`src/rtl/mult_share_arbiter.sv`:
```
// mult_share_arbiter: lets N_REQ requesters share one W x W unsigned multiplier.
// A round-robin arbiter accepts one operand pair at a time and registers it onto
// the multiplier inputs. MUL_LAT edges later the product is captured. It is then
// returned on a single response channel, tagged with the id of the requester served.
//
// state  | meaning
// -------+-------------------------------------------------------------
// S_IDLE | waiting for any req_valid; req_ready offered to the RR winner
// S_WAIT | operands on mul_x/mul_y; counting down the multiplier latency
// S_RESP | product held on rsp_* until the consumer takes it
module mult_share_arbiter #(
    parameter int N_REQ   = 2,
    parameter int W       = 4,
    parameter int MUL_LAT = 1
) (
    input  logic               clk,
    input  logic               rst,
    input  logic [N_REQ-1:0]   req_valid,
    output logic [N_REQ-1:0]   req_ready,
    input  logic [N_REQ*W-1:0] req_x,
    input  logic [N_REQ*W-1:0] req_y,
    output logic [W-1:0]       mul_x,
    output logic [W-1:0]       mul_y,
    input  logic [2*W-1:0]     mul_z,
    output logic               rsp_valid,
    input  logic               rsp_ready,
    output logic [2*W-1:0]     rsp_data,
    output logic [1:0]         rsp_id,
    output logic               busy
);

    localparam logic [1:0] S_IDLE = 2'd0;
    localparam logic [1:0] S_WAIT = 2'd1;
    localparam logic [1:0] S_RESP = 2'd2;

    // Counter is loaded with MUL_LAT-1 so the product is sampled exactly
    // MUL_LAT edges after the operands were registered.
    localparam logic [2:0] CNT_LOAD = 3'(MUL_LAT - 1);
    // Last grant starts at the top index, so requester 0 is searched first.
    localparam logic [1:0] LAST_RST = 2'(N_REQ - 1);

    logic [1:0]     state_q, state_d;
    logic [2:0]     cnt_q, cnt_d;
    logic [1:0]     last_grant_q, last_grant_d;
    logic [W-1:0]   mul_x_q, mul_x_d;
    logic [W-1:0]   mul_y_q, mul_y_d;
    logic [2*W-1:0] rsp_data_q, rsp_data_d;
    logic [1:0]     rsp_id_q, rsp_id_d;
    logic           rsp_valid_q, rsp_valid_d;

    logic           grant_found;
    logic [1:0]     grant_idx;
    logic [2:0]     cand;
    logic [3:0]     valid_ext;
    logic [W-1:0]   x_sel;
    logic [W-1:0]   y_sel;

    // Round-robin search starting just after the last granted requester.
    always_comb begin
        grant_found = 1'b0;
        grant_idx   = 2'd0;
        cand        = 3'd0;
        valid_ext   = 4'(req_valid);
        for (int k = 1; k <= N_REQ; k++) begin
            cand = {1'b0, last_grant_q} + 3'(k);
            if (cand >= 3'(N_REQ)) begin
                cand = cand - 3'(N_REQ);
            end
            if (!grant_found && valid_ext[cand[1:0]]) begin
                grant_found = 1'b1;
                grant_idx   = cand[1:0];
            end
        end
    end

    // Operand mux for the winning requester.
    always_comb begin
        x_sel = '0;
        y_sel = '0;
        for (int i = 0; i < N_REQ; i++) begin
            if (grant_idx == 2'(i)) begin
                x_sel = req_x[i*W +: W];
                y_sel = req_y[i*W +: W];
            end
        end
    end

    // Accept is offered only while idle, one-hot to the round-robin winner.
    always_comb begin
        req_ready = '0;
        if (state_q == S_IDLE && grant_found) begin
            req_ready = {{(N_REQ-1){1'b0}}, 1'b1} << grant_idx;
        end
    end

    // Next-state and datapath update for the IDLE/WAIT/RESP sequence.
    always_comb begin
        state_d      = state_q;
        cnt_d        = cnt_q;
        last_grant_d = last_grant_q;
        mul_x_d      = mul_x_q;
        mul_y_d      = mul_y_q;
        rsp_data_d   = rsp_data_q;
        rsp_id_d     = rsp_id_q;
        rsp_valid_d  = rsp_valid_q;
        case (state_q)
            S_IDLE: begin
                if (grant_found) begin
                    mul_x_d      = x_sel;
                    mul_y_d      = y_sel;
                    rsp_id_d     = grant_idx;
                    last_grant_d = grant_idx;
                    cnt_d        = CNT_LOAD;
                    state_d      = S_WAIT;
                end
            end
            S_WAIT: begin
                if (cnt_q != 3'd0) begin
                    cnt_d = cnt_q - 3'd1;
                end else begin
                    rsp_data_d  = mul_z;
                    rsp_valid_d = 1'b1;
                    state_d     = S_RESP;
                end
            end
            S_RESP: begin
                if (rsp_ready) begin
                    rsp_valid_d = 1'b0;
                    state_d     = S_IDLE;
                end
            end
            default: begin
                rsp_valid_d = 1'b0;
                state_d     = S_IDLE;
            end
        endcase
    end

    // State registers; reset discards any transaction in flight.
    always_ff @(posedge clk) begin
        if (rst) begin
            state_q      <= S_IDLE;
            cnt_q        <= 3'd0;
            last_grant_q <= LAST_RST;
            mul_x_q      <= '0;
            mul_y_q      <= '0;
            rsp_data_q   <= '0;
            rsp_id_q     <= 2'd0;
            rsp_valid_q  <= 1'b0;
        end else begin
            state_q      <= state_d;
            cnt_q        <= cnt_d;
            last_grant_q <= last_grant_d;
            mul_x_q      <= mul_x_d;
            mul_y_q      <= mul_y_d;
            rsp_data_q   <= rsp_data_d;
            rsp_id_q     <= rsp_id_d;
            rsp_valid_q  <= rsp_valid_d;
        end
    end

    assign mul_x     = mul_x_q;
    assign mul_y     = mul_y_q;
    assign rsp_data  = rsp_data_q;
    assign rsp_id    = rsp_id_q;
    assign rsp_valid = rsp_valid_q;
    assign busy      = (state_q != S_IDLE);

endmodule

```
`config.mk`:
```
export PLATFORM = asap7
export DESIGN_NAME = mult_share_arbiter
export DESIGN_NICKNAME = d
export VERILOG_FILES = /design/src/rtl/mult_share_arbiter.sv
export SDC_FILE = /design/constraint.sdc
export NUM_CORES = 1
export LEC_CHECK = 0
export ABC_AREA = 1
export BUFFER_PORTS_ARGS = -buffer_cell BUFx2_ASAP7_75t_R
export CAP_MARGIN = 20
export CORE_ASPECT_RATIO = 1.4
export CORE_UTILIZATION = 40
export CORNER = BC
export DETAILED_ROUTE_END_ITERATION = 10
export PLACE_DENSITY = 0.66
export SETUP_SLACK_MARGIN = 40.0
export SKIP_CTS_REPAIR_TIMING = 1
export SLEW_MARGIN = 20
export SYNTH_ARGS = -nofsm -noshare
export SYNTH_HDL_FRONTEND = slang
export SYNTH_SLANG_ARGS = --single-unit
```
`constraint.sdc`:
```
# times in ps, capacitances in fF
create_clock -name clk -period 350 [get_ports clk]
set_input_delay 70 -clock clk [delete_from_list [all_inputs] [get_ports clk]]
set_output_delay 70 -clock clk [all_outputs]
set_load 1 [all_outputs]
```
-- After elaboration in Yosys (flattened, before gate mapping)
Index checks and enable logic that the tools add are counted.
- output and inout port bits: 22
- input bits: 29
- register bits: 26
- word-level logic and storage cells: 65
- shift-type cells: 1
- $lt $le $gt $ge: 4
- $add $sub $neg: 5
- mux-type cells: 25
- bitwise gates (word level): 2
- equality and inequality tests: 7
- reductions and logical operators: 13
- operator list (operator ; count):
    $mux W2 ; 8
    $mux W4 ; 4
    $reduce_and A3 Y1 ; 3
    $ne A2 B2 Y1 const B ; 4
    $ge A3 B2 Y1 const B ; 2
    $lt A2 B3 Y1 const B ; 2
    $mux W1 ; 6
    $mux W3 ; 2
    $pmux W2 S3 ; 1
    $pmux W3 S2 ; 1
    $bmux W1 S2 ; 2
    $eq A2 B1 Y1 const B ; 2
    $logic_not A2 Y1 ; 2
    $reduce_and A2 Y1 ; 2
    $reduce_bool A2 Y1 ; 2
    $sub A2 B2 Y2 const B ; 2
    $add A2 B1 Y3 const B ; 1
    $add A2 B2 Y3 const B ; 1
    $pmux W1 S3 ; 1
    $reduce_bool A3 Y1 ; 1
    $sub A3 B1 Y3 const B ; 1
    $eq A2 B2 Y1 const B ; 1
    $logic_and A1 B1 Y1 ; 2
    $not A1 Y1 ; 2
    2 further kinds ; 2

-- Depth between registers and ports, before layout
Gate-level depths: netlist of the first run.
- word-level depth: 12
- gate-level depth with buffers: 7
- gate-level depth less buffers: 6

-- Worst setup path before layout of the first run
OpenSTA, ideal clock, no wires.
- path type: in2out
- from: input port req_valid[1]
- to: output port req_ready[0]
- arrival time: 146.6 ps
- required time: 280.0 ps
- path slack: 133.4 ps
- buffers on the path: 2
- stages: 6
- cell sequence: BUFx12f -> INVx1 -> NAND2x1 -> NAND2x2 -> BUFx6f -> NOR2x1
- longest elaborated chain between the ends: 8
- elaborated cells on any way between the ends: 13
- classes of those cells: 1 x shift; 9 x mux; 3 x reduce/logical
- ends and longest elaborated chain (what ; RTL line ; text):
    from (decl) ; 18 ; input logic [N_REQ-1:0] req_valid,
    $bmux W1 S2 ; 69 ; if (!grant_found && valid_ext[cand[1:0]]) begin
    $mux W1 (not written as such) ; 69 ;
    $mux W1 ; 69 ;
    $logic_not A1 Y1 ; 69 ;
    $logic_and A1 B1 Y1 ; 69 ;
    $mux W2 or $mux W1 (tied branches) ; 69 ;
    $shl A1 B2 Y2 or $logic_and A1 B1 Y1 (tied branches) ; 92, 91 ;
    $mux W2 * ; 91 ; if (state_q == S_IDLE && grant_found) begin
    to (decl) ; 19 ; output logic [N_REQ-1:0] req_ready,
Mark *: on every way between the ends. The rest lies on a longest branch, timed or not. The select of a mux whose other input is x is not followed.

-- Worst setup path in the final report of the first run
Ends and elaborated chain as after synthesis.

==> results of run 1 <==
-- cell usage in the layout (no fill, tap or decap) --
cell type   n
BUFx2      52
INVx1      40
AOI21x1    24
DFFHQNx1   24
OAI21x1    20
NOR2x1     20
NAND2x1    16
AND2x2     10
NAND2x2     3
INVx3       2
INVx4       2
NAND3x1     2
INVx2       1
NOR2x2      1
NAND3x2     1
OR3x1       1
AO21x1      1
OA21x2      1
XOR2x2      1
TIELOx1     1
-- area by class of cell --
| cell class | count | share of cell area, % |
|---|---|---|
| tie cells | 1 | 0.171 |
| clock buffers | 3 | 0.856 |
| multi-input cells | 101 | 42.2 |
| well taps | 62 | 7.07 |
| inverters | 45 | 8.33 |
| repair buffers | 49 | 14.0 |
| flip-flops and latches | 24 | 27.4 |
-- kinds of logic after synthesis --
group,count (synthesis)
compound gates,46
other cells,1
flops,24
xor+xnor,1
buf+inv,52
simple gates,54
-- worst max-delay path by stage --
stage / from / endpoint / slack, ps / cells past startpoint
after floorplan: req_valid[1] / req_ready[0] / 133 / 6
after global placement: req_valid[1] / req_ready[0] / 94 / 6
after detailed placement: req_valid[1] / req_ready[0] / 93 / 6
after CTS: req_valid[1] / req_ready[0] / 92 / 6
after global routing: req_valid[1] / req_ready[0] / 85 / 6
final: req_valid[1] / req_ready[0] / 92 / 6
-- critical path, stage by stage --
cell and delay (ps):
BUFx2 26, INVx1 18, NAND2x1 13, NAND2x2 30, NOR2x1 13, BUFx2 16
-- metrics by stage --
| stage | setup WS (ps) | util, % | hold slack, ps | instances | area [sq um] |
|---|---|---|---|---|---|
| 2_1_floorplan | 133 | - | 44.3 | 178 | 20.8 |
| 3_3_place_gp | 93.5 | 50.1 | 43.5 | 282 | 25.3 |
| 3_5_place_dp | 92.8 | 50.1 | 44.4 | 282 | 25.3 |
| 4_1_cts | 92.0 | 50.5 | 45.6 | 285 | 25.6 |
| 5_1_grt | 85.2 | 50.5 | 45.5 | 285 | 25.6 |
| 6_report | 92.5 | 50.5 | 45.6 | 285 | 25.6 |
-- per-layer routing --
metal / wire (um) / vias to the layer above
M7: 0 / -
M2: 138 / 680
M6: 0 / 0
M1: - / 619
M5: 14 / 0
M3: 165 / 61
M4: 33 / 24
-- power groups by stage --
stage	clock network [W]	registers [W]	logic [W]
after global placement	0	0.000131	0.000103
after global routing	0.0000453	0.000128	0.000108
final	0.0000423	0.000127	0.000102
after CTS	0.0000434	0.000127	0.000103
after floorplan	0	0.000131	0.0000819
after detailed placement	0	0.000131	0.000103
-- sequential cells by signal (all words and copies together), names as in the netlist --
register / count
rsp_data: 8
mul_x: 4
mul_y: 4
cnt_q: 3
state_q: 2
last_grant_q: 1
rsp_id: 1
rsp_valid: 1
==> key figures, run 1 <==
Run status
  – Status: complete, no violations

Drt
  – Vias per inst: between 4 and 5
  – Final WL: between 300 and 400 um
  – Drt wl/cell: 1.23 um
  – Pre-Repair DR Iteration Count: 2
  – DR iter-0 viols: 9
  – Vias after detailed routing: 1,384
  – DRC: 0
  – Antenna-violating nets left: 0

Clocking
  – Clock latency on the worst-skew pair: 35 ps
  – Clock Pin Slew Worst Setup and Hold Paths: 28 ps
  – Clk root buf: BUFx2
  – Clk buf depth: 2
  – CTS buffer count: 3
  – H-tree levels: 1
  – CTS tree: built
  – Clk sinks: 24

Pwr
  – Flop pwr share: 46.9%
  – Net Switching: roughly 0.000096 W
  – Total power: 0.000271 W
  – Pint: 0.000175 W
  – Comb power frac: 37.5%
  – P per Cell Area: 10,600 mW/mm^2
  – Switching Fraction: 35.4%
  – Clk pwr share: 15.6%
  – Leak: approximately 14 nW
  – Peak supply drop: roughly 0.0018 V

Worst setup path
  – R2R depth: 4
  – WP data arrival: around 190 ps
  – Reg-to-reg endpoint: mul_x[1]
  – Critical path required time: 280 ps
  – Critical path class: input port to output pin
  – Crit. End Element: output pin
  – R2R Setup Slk: roughly 190 ps
  – Crit Reg-Reg Startpoint: state_q[1]
  – CP max FO: 13
  – Setup crit start kind: input port

Floorplanning
  – Core Box Area: 50.6 sq um
  – Starting density of the core: 41.1%
  – Die width: 8.09 um
  – Die area: between 80 and 90 sq um
  – Ports: 51
  – Row count: 31
  – Die Y: 10.5 um

Synthesis
  – Compound-cell area share of the yosys netlist: between 20% and 30%
  – Commonest cells in the netlist: INVx1, AOI21x1, DFFHQNx1, NOR2x1, OAI21x1
  – Register bit count reported by yosys: 24
  – Ys flop type: DFFHQNx1
  – Post-Syn Area per Cell: 0.117 sq um
  – Yosys cell types: 24
  – Part of the Yosys area used for sequential elements: 33.7%
  – Largest family of logic cells by synthesized area: compound AO/OA/AOI/OAI gates
  – Most frequent cell after synthesis: INVx1
  – Area leader, netlist: DFFHQNx1
  – Synth async-reset ratio: 0%
  – Post-synth top area share: 33.7%
  – Ys Warns: 1
  – Post-synthesis adder-cell area fraction: 0%
  – Simple logic cell fraction of the synthesized area: 25.5%
  – Post-Syn Area: 20.8 sq um
  – Post-synthesis net count: between 200 and 250
  – XOR/XNOR Fraction of Synth Area: 0.771%
  – Cells after Synth: 178
  – Top cells by area, synth: DFFHQNx1, AOI21x1, OAI21x1

STA
  – Normalized max-slew margin: between 60% and 70%
  – RSZ-0062 raised after global routing: false
  – Layout Skew: ~2.4 ps
  – Final Hold Viols: 0
  – Crit share post-route: between 70% and 80%
  – Final min period: 258 ps
  – Final slew viol count: 0
  – Final Setup Violations: 0
  – Worst slew pin tran: 109 ps
  – Setup_tns: 0 ps
  – Fmax: 3.88 GHz

Job
  – Max_cap viols: 0

Place
  – Port-buffer cells: 49
  – HPWL Detailed: 287 um
  – Routability cong.: 0.507

Final layout
  – Multi-input gate area: 10.8 sq um
  – NumNets Final: roughly 250
  – Register area: 7.00 sq um
  – Fraction of layout cells with a size suffix above 1: 33.2%
  – Fillers: 270
  – Layout area overhead: 22.9%
  – Inserted Diodes: 0

Hold path
  – Worst hold path stage count: 3
  – Hold EP: rsp_valid
  – Hold Startpoint: rsp_valid
  – HP Class: flop to flop

Global routing
  – Total track usage: ~5.3%
  – M3 GRT Util: 10.7%
  – Largest net degree at the start of global routing: 19
  – M4 Use GR: 2.51%
  – GR peak layer: M2
  – Global routing usage on M2: 11.1%
  – First-pass GRT wire length: 584 um
  – Vias in the first global route: 1,378
  – Gr ovfl total: 0
No activity file was read; power rests on OpenSTA's default activity.
==> inputs of run 2 (changes only) <==
ABC_AREA = 0   (was 1)
PLACE_DENSITY = 0.69   (was 0.66)
clock period = 220 ps   (was 350 ps; I/O delays follow)
==> key figures, run 2 <==
Synthesis
  – Cells after Synth: 149
  – Top cells by area, synth: DFFHQNx1, OA31x2, AND4x1
  – Register bit count reported by yosys: 24
  – Area leader, netlist: DFFHQNx1
  – Post-synthesis net count: 178
  – Yosys cell types: 22
  – Synth async-reset ratio: 0%
  – Commonest cells in the netlist: INVx1, DFFHQNx1, AND4x1, OA211x2
  – Ys flop type: DFFHQNx1
  – Part of the Yosys area used for sequential elements: 36.1%
  – Post-Syn Area per Cell: 0.130 sq um
  – Post-Syn Area: 19.4 sq um
  – Post-synth top area share: 36.1%
  – Most frequent cell after synthesis: INVx1
  – Ys Warns: 1

Pwr
  – Clk pwr share: 19.5%
  – Comb power frac: 33.0%
  – Flop pwr share: 47.5%
  – Leak: about 14 nW
  – Total power: 0.000419 W
  – Switching Fraction: between 30% and 40%
  – P per Cell Area: 17,000 mW/mm^2
  – Pint: 0.000292 W
  – Peak supply drop: 0.00611 V
  – Net Switching: 0.000128 W

STA
  – Crit share post-route: 92.5%
  – Final min period: 204 ps
  – RSZ-0062 raised after global routing: true
  – Final Setup Violations: 0
  – Final WS setup: 16.5 ps
  – Worst slew pin tran: 87.3 ps
  – Fmax: around 4.9 GHz
  – Setup_tns: 0 ps
  – Final Hold Viols: 0
  – Final slew viol count: 0
  – Layout Skew: 2.49 ps
  – Normalized max-slew margin: 72.7%

Floorplanning
  – Die area: 80.8 sq um
  – Ports: a little over 50
  – Starting density of the core: 41.1%
  – Row count: 30
  – Core Box Area: 47.2 sq um
  – Die Y: 10.2 um
  – Die width: 7.89 um

Worst setup path
  – Reg-to-reg endpoint: rsp_valid
  – Setup crit start kind: flop
  – Critical path class: flop to output pin
  – R2R Setup Slk: 49 ps
  – CP max stage cell: DFFHQNx2
  – Critical path required time: roughly 180 ps
  – R2R depth: 4
  – Crit. End Element: output pin
  – CP max FO: 7
  – WP data arrival: 160 ps
  – Worst path cell trace: AND2x4 -> BUFx4f -> AND3x1 -> BUFx2
  – Crit Reg-Reg Startpoint: state_q[0]
  – CP max stage delay: roughly 54 ps

Drt
  – Drt wl/cell: 1.57 um
  – Vias after detailed routing: around 1,500
  – Antenna-violating nets left: 0
  – Final WL: about 400 um
  – DR iter-0 viols: 10
  – Pre-Repair DR Iteration Count: 2
  – Vias per inst: 5.69
  – DRC: 0

Place
  – Port-buffer cells: 49
  – Post-Place Worst Slack: between 30 and 40 ps
  – Routability cong.: between 0.4 and 0.5
  – Instance area at placement: roughly 24 sq um
  – HPWL Detailed: 313 um

Final layout
  – Commonest non-fill, non-tap cells in the layout: BUFx2, INVx1, DFFHQNx1, AND4x1, OA211x2
  – Inserted Diodes: 0
  – Fillers: 258
  – Fraction of layout cells with a size suffix above 1: 49.5%
  – Post-route cell area: 24.6 sq um
  – NumNets Final: 226
  – Leading cell type in the layout, fill and taps excluded: BUFx2
  – Layout area overhead: 26.9%
  – Largest register FFs: 8
  – Final core occ: between 50% and 60%

Global routing
  – Gr ovfl total: 0
  – Total track usage: roughly 6.5%
  – Largest net degree at the start of global routing: 21
  – First-pass GRT wire length: 660 um
  – Vias in the first global route: ~1,600

Run status
  – Status: complete, no violations

Clocking
  – H-tree levels: 1
  – Clock latency on the worst-skew pair: 36 ps
  – Clk buf depth: 2
  – CTS tree: built
  – Clk root buf: BUFx2
  – Clk sinks: 24
  – CTS buffer count: 3
  – Clock Pin Slew Worst Setup and Hold Paths: 31 ps

Hold path
  – Worst hold path stage count: 2
  – Hold EP: cnt_q[0]
  – Hold Startpoint: rst
  – HP Class: input port to flop

Job
  – Max_cap viols: 0
==> run 2: layout make-up <==
class / instances / area [sq um] / share of cell area [%]
Timing Repair Buffer: 57 / 4.32 / 17.5
Tap cell: 60 / 1.75 / 7.10
Tie cell: 1 / 0.0437 / 0.178
Sequential cell: 24 / 7.01 / 28.5
Inverter: 26 / 1.14 / 4.62
Multi-Input combinational cell: 84 / 10.0 / 40.7
Clock buffer: 4 / 0.335 / 1.36
==> run 2: stage by stage <==
stage / std cells / hold slack [ps]
finish: 256 / 16.9
global route: 256 / 16.5
CTS: 253 / 16.8
detailed placement: 249 / 51.4
global placement: 249 / 50.6
floorplan: 149 / 39.0
==> run 2: worst max-delay path by stage <==
stage,from,endpoint,slack (ps),cells after the start
2_1_floorplan,state_q[1],req_ready[0],66,3
3_3_place_gp,state_q[0],req_ready[1],40,3
3_5_place_dp,state_q[0],req_ready[1],38,3
4_1_cts,state_q[0],req_ready[1],-6,3
5_1_grt,state_q[0],req_ready[0],13,4
6_report,state_q[0],req_ready[0],16,4
==> run 2: power by group through the flow <==
stage / combinational [W] / clock, W / sequential, W
after CTS: 0.000133 / 0.0000824 / 0.000199
after global routing: 0.000145 / 0.0000853 / 0.000200
after floorplan: 0.000103 / 0 / 0.000204
after global placement: 0.000131 / 0 / 0.000206
final: 0.000138 / 0.0000817 / 0.000199
after detailed placement: 0.000132 / 0 / 0.000206
==> run 2: worst max-delay path, delay by kind of cell (launching register included) <==
family                 cells  cell delay [ps]
and+or+nand+nor            2               39
DFF                        1               54
buffers and inverters      2               29
==> run 2: routing by layer <==
layer | GRT usage (%) | part of all wire [%] | wire length (um) | vias to the layer above
M7 | 0 | 0 | 0 | -
M6 | 0 | 0 | 0 | 0
M5 | 2.49 | 3.7 | 15 | 0
M4 | 3.04 | 11 | 44 | 18
M3 | 13.9 | 50 | 201 | 73
M2 | 12.0 | 35 | 140 | 746
M1 | - | - | - | 619
==> run 2: cells by family (layout without fill, tap and decap cells) <==
family | count (synthesis) | count (layout) | share of synthesized area, %
and+or+nand+nor | 50 | 50 | 25.2
buffers and inverters | 40 | 87 | 12.3
AOI/OAI and AO/OA | 34 | 34 | 26.1
DFF | 24 | 24 | 36.1
other | 1 | 1 | 0.225
==> inputs of run 3 (changes only) <==
CORE_UTILIZATION = 26   (was 40)
PLACE_DENSITY = unset   (was 0.69)
==> key figures, run 3 (synthesized netlist as in run 2, its figures left out) <==
Run status
  – Status: complete, no violations

Pwr
  – Peak supply drop: 0.00307 V
  – Leak: between 10 and 15 nW
  – P per Cell Area: 16,300 mW/mm^2
  – Total power: approximately 0.0004 W

STA
  – Final min period: 196 ps
  – Hold_ws: 17.5 ps
  – Fmax: 5.12 GHz
  – Final Hold Viols: 0
  – Worst slew pin tran: 95.6 ps
  – Crit share post-route: 88.9%
  – Final slew viol count: 0
  – RSZ-0062 raised after global routing: true
  – Final Setup Violations: 0
  – Layout Skew: 2.65 ps
  – Normalized max-slew margin: 70.1%

Drt
  – Pre-Repair DR Iteration Count: 4
  – Wl on M2: 167 um
  – Drt wl/cell: 1.54 um
  – M3 WL: between 150 and 200 um
  – Vias after detailed routing: 1,451
  – DR iter-0 viols: 20
  – Vias per inst: 5.37
  – M4 wire len: 40 um
  – Final WL: 415 um
  – Antenna-violating nets left: 0
  – DRC: 0

Clocking
  – CTS tree: built
  – Clock Pin Slew Worst Setup and Hold Paths: 29 ps
  – Clk sinks: 24
  – CTS buffer count: 3
  – H-tree levels: 1
  – Clk root buf: BUFx2
  – Clk buf depth: 2
  – Clock latency on the worst-skew pair: 36 ps

Global routing
  – Gr ovfl total: 0
  – Vias in the first global route: 1,415
  – Largest net degree at the start of global routing: 21
  – Total track usage: 4.55%
  – First-pass GRT wire length: around 660 um

Final layout
  – Commonest non-fill, non-tap cells in the layout: BUFx2, INVx1, DFFHQNx1, AND4x1
  – Fraction of layout cells with a size suffix above 1: 50.0%
  – Largest register FFs: 8
  – Leading cell type in the layout, fill and taps excluded: BUFx2
  – Inserted Diodes: 0
  – NumNets Final: approximately 230
  – Layout area overhead: 29.3%

Hold path
  – HP Class: input port to flop
  – Hold Startpoint: rst

Place
  – Port-buffer cells: 49
  – Routability cong.: between 0.5 and 0.6
  – HPWL Detailed: roughly 320 um

Floorplanning
  – Core Box Area: 72.3 sq um
  – Starting density of the core: between 20 and 30%
  – Die Y: 12.2 um
  – Ports: 51
  – Die width: just over 9 um
  – Row count: 37
  – Die area: 114 sq um

Worst setup path
  – Critical path class: flop to output pin
  – WP data arrival: 152 ps
  – CP max stage delay: around 51 ps
  – Critical path origin: state_q[1]
  – CP max FO: 5
  – CP max stage cell: DFFHQNx2
  – Worst path cell trace: AND2x4 -> OA211x2 -> BUFx3
  – Crit Reg-Reg Startpoint: state_q[0]
  – Crit. End Element: output pin
  – Setup crit start kind: flop
  – Critical path required time: about 180 ps

Job
  – Max_cap viols: 0
-- run 3: layout make-up --
type	instances	area [sq um]
clock buffer	3	0.219
fill	363	47.2
inverter	26	1.17
multi-input combinational	84	10.0
sequential	24	7.01
tap	74	2.16
tie	1	0.0437
timing repair buffer	58	4.46
-- run 3: report_power, final --
part	internal [W]	leakage (nW)	switching, W	total (W)
logic	0.0000758	10.4	0.0000674	0.000143
clock network	0.0000188	0.130	0.0000493	0.0000682
registers	0.000189	3.92	0.00000898	0.000198
total	0.000284	14.4	0.000126	0.000410
-- run 3: final timing paths --
| check | endpoint | slack, ps | depth (start not counted) |
|---|---|---|---|
| min | cnt_q[0] | 18 | 2 |
| max | req_ready[1] | 24 | 3 |
| min reg2reg | rsp_data[0] | 53 | 2 |
| max reg2reg | rsp_valid | 45 | 4 |
-- run 3: metal layers --
metal  vias up  share of wire, %  track usage, %
M7           -                 0               0
M6           0                 0               0
M5           0               4.3            1.69
M4          16               9.6            2.11
M3          78                46            8.97
M2         737                40            9.50
M1         620                 -               -
-- run 3: stage by stage --
stage          cell area [sq um]  utilization (%)  std cells  setup WS, ps  setup TNS (ps)
2_1_floorplan               19.4                -        149          66.3               0
3_3_place_gp                24.3             33.6        263          38.8               0
3_5_place_dp                24.3             33.6        263          37.4               0
4_1_cts                     24.5             33.9        266         -6.62           -6.62
5_1_grt                     25.1             34.7        270          19.0               0
6_report                    25.1             34.7        270          24.5               0
-- run 3: worst max-delay path: cells and delay by family (launching register included) --
| kind | cells | cell delay [ps] |
|---|---|---|
| compound gates | 1 | 28 |
| simple gates | 1 | 21 |
| flops | 1 | 51 |
| buf+inv | 1 | 15 |
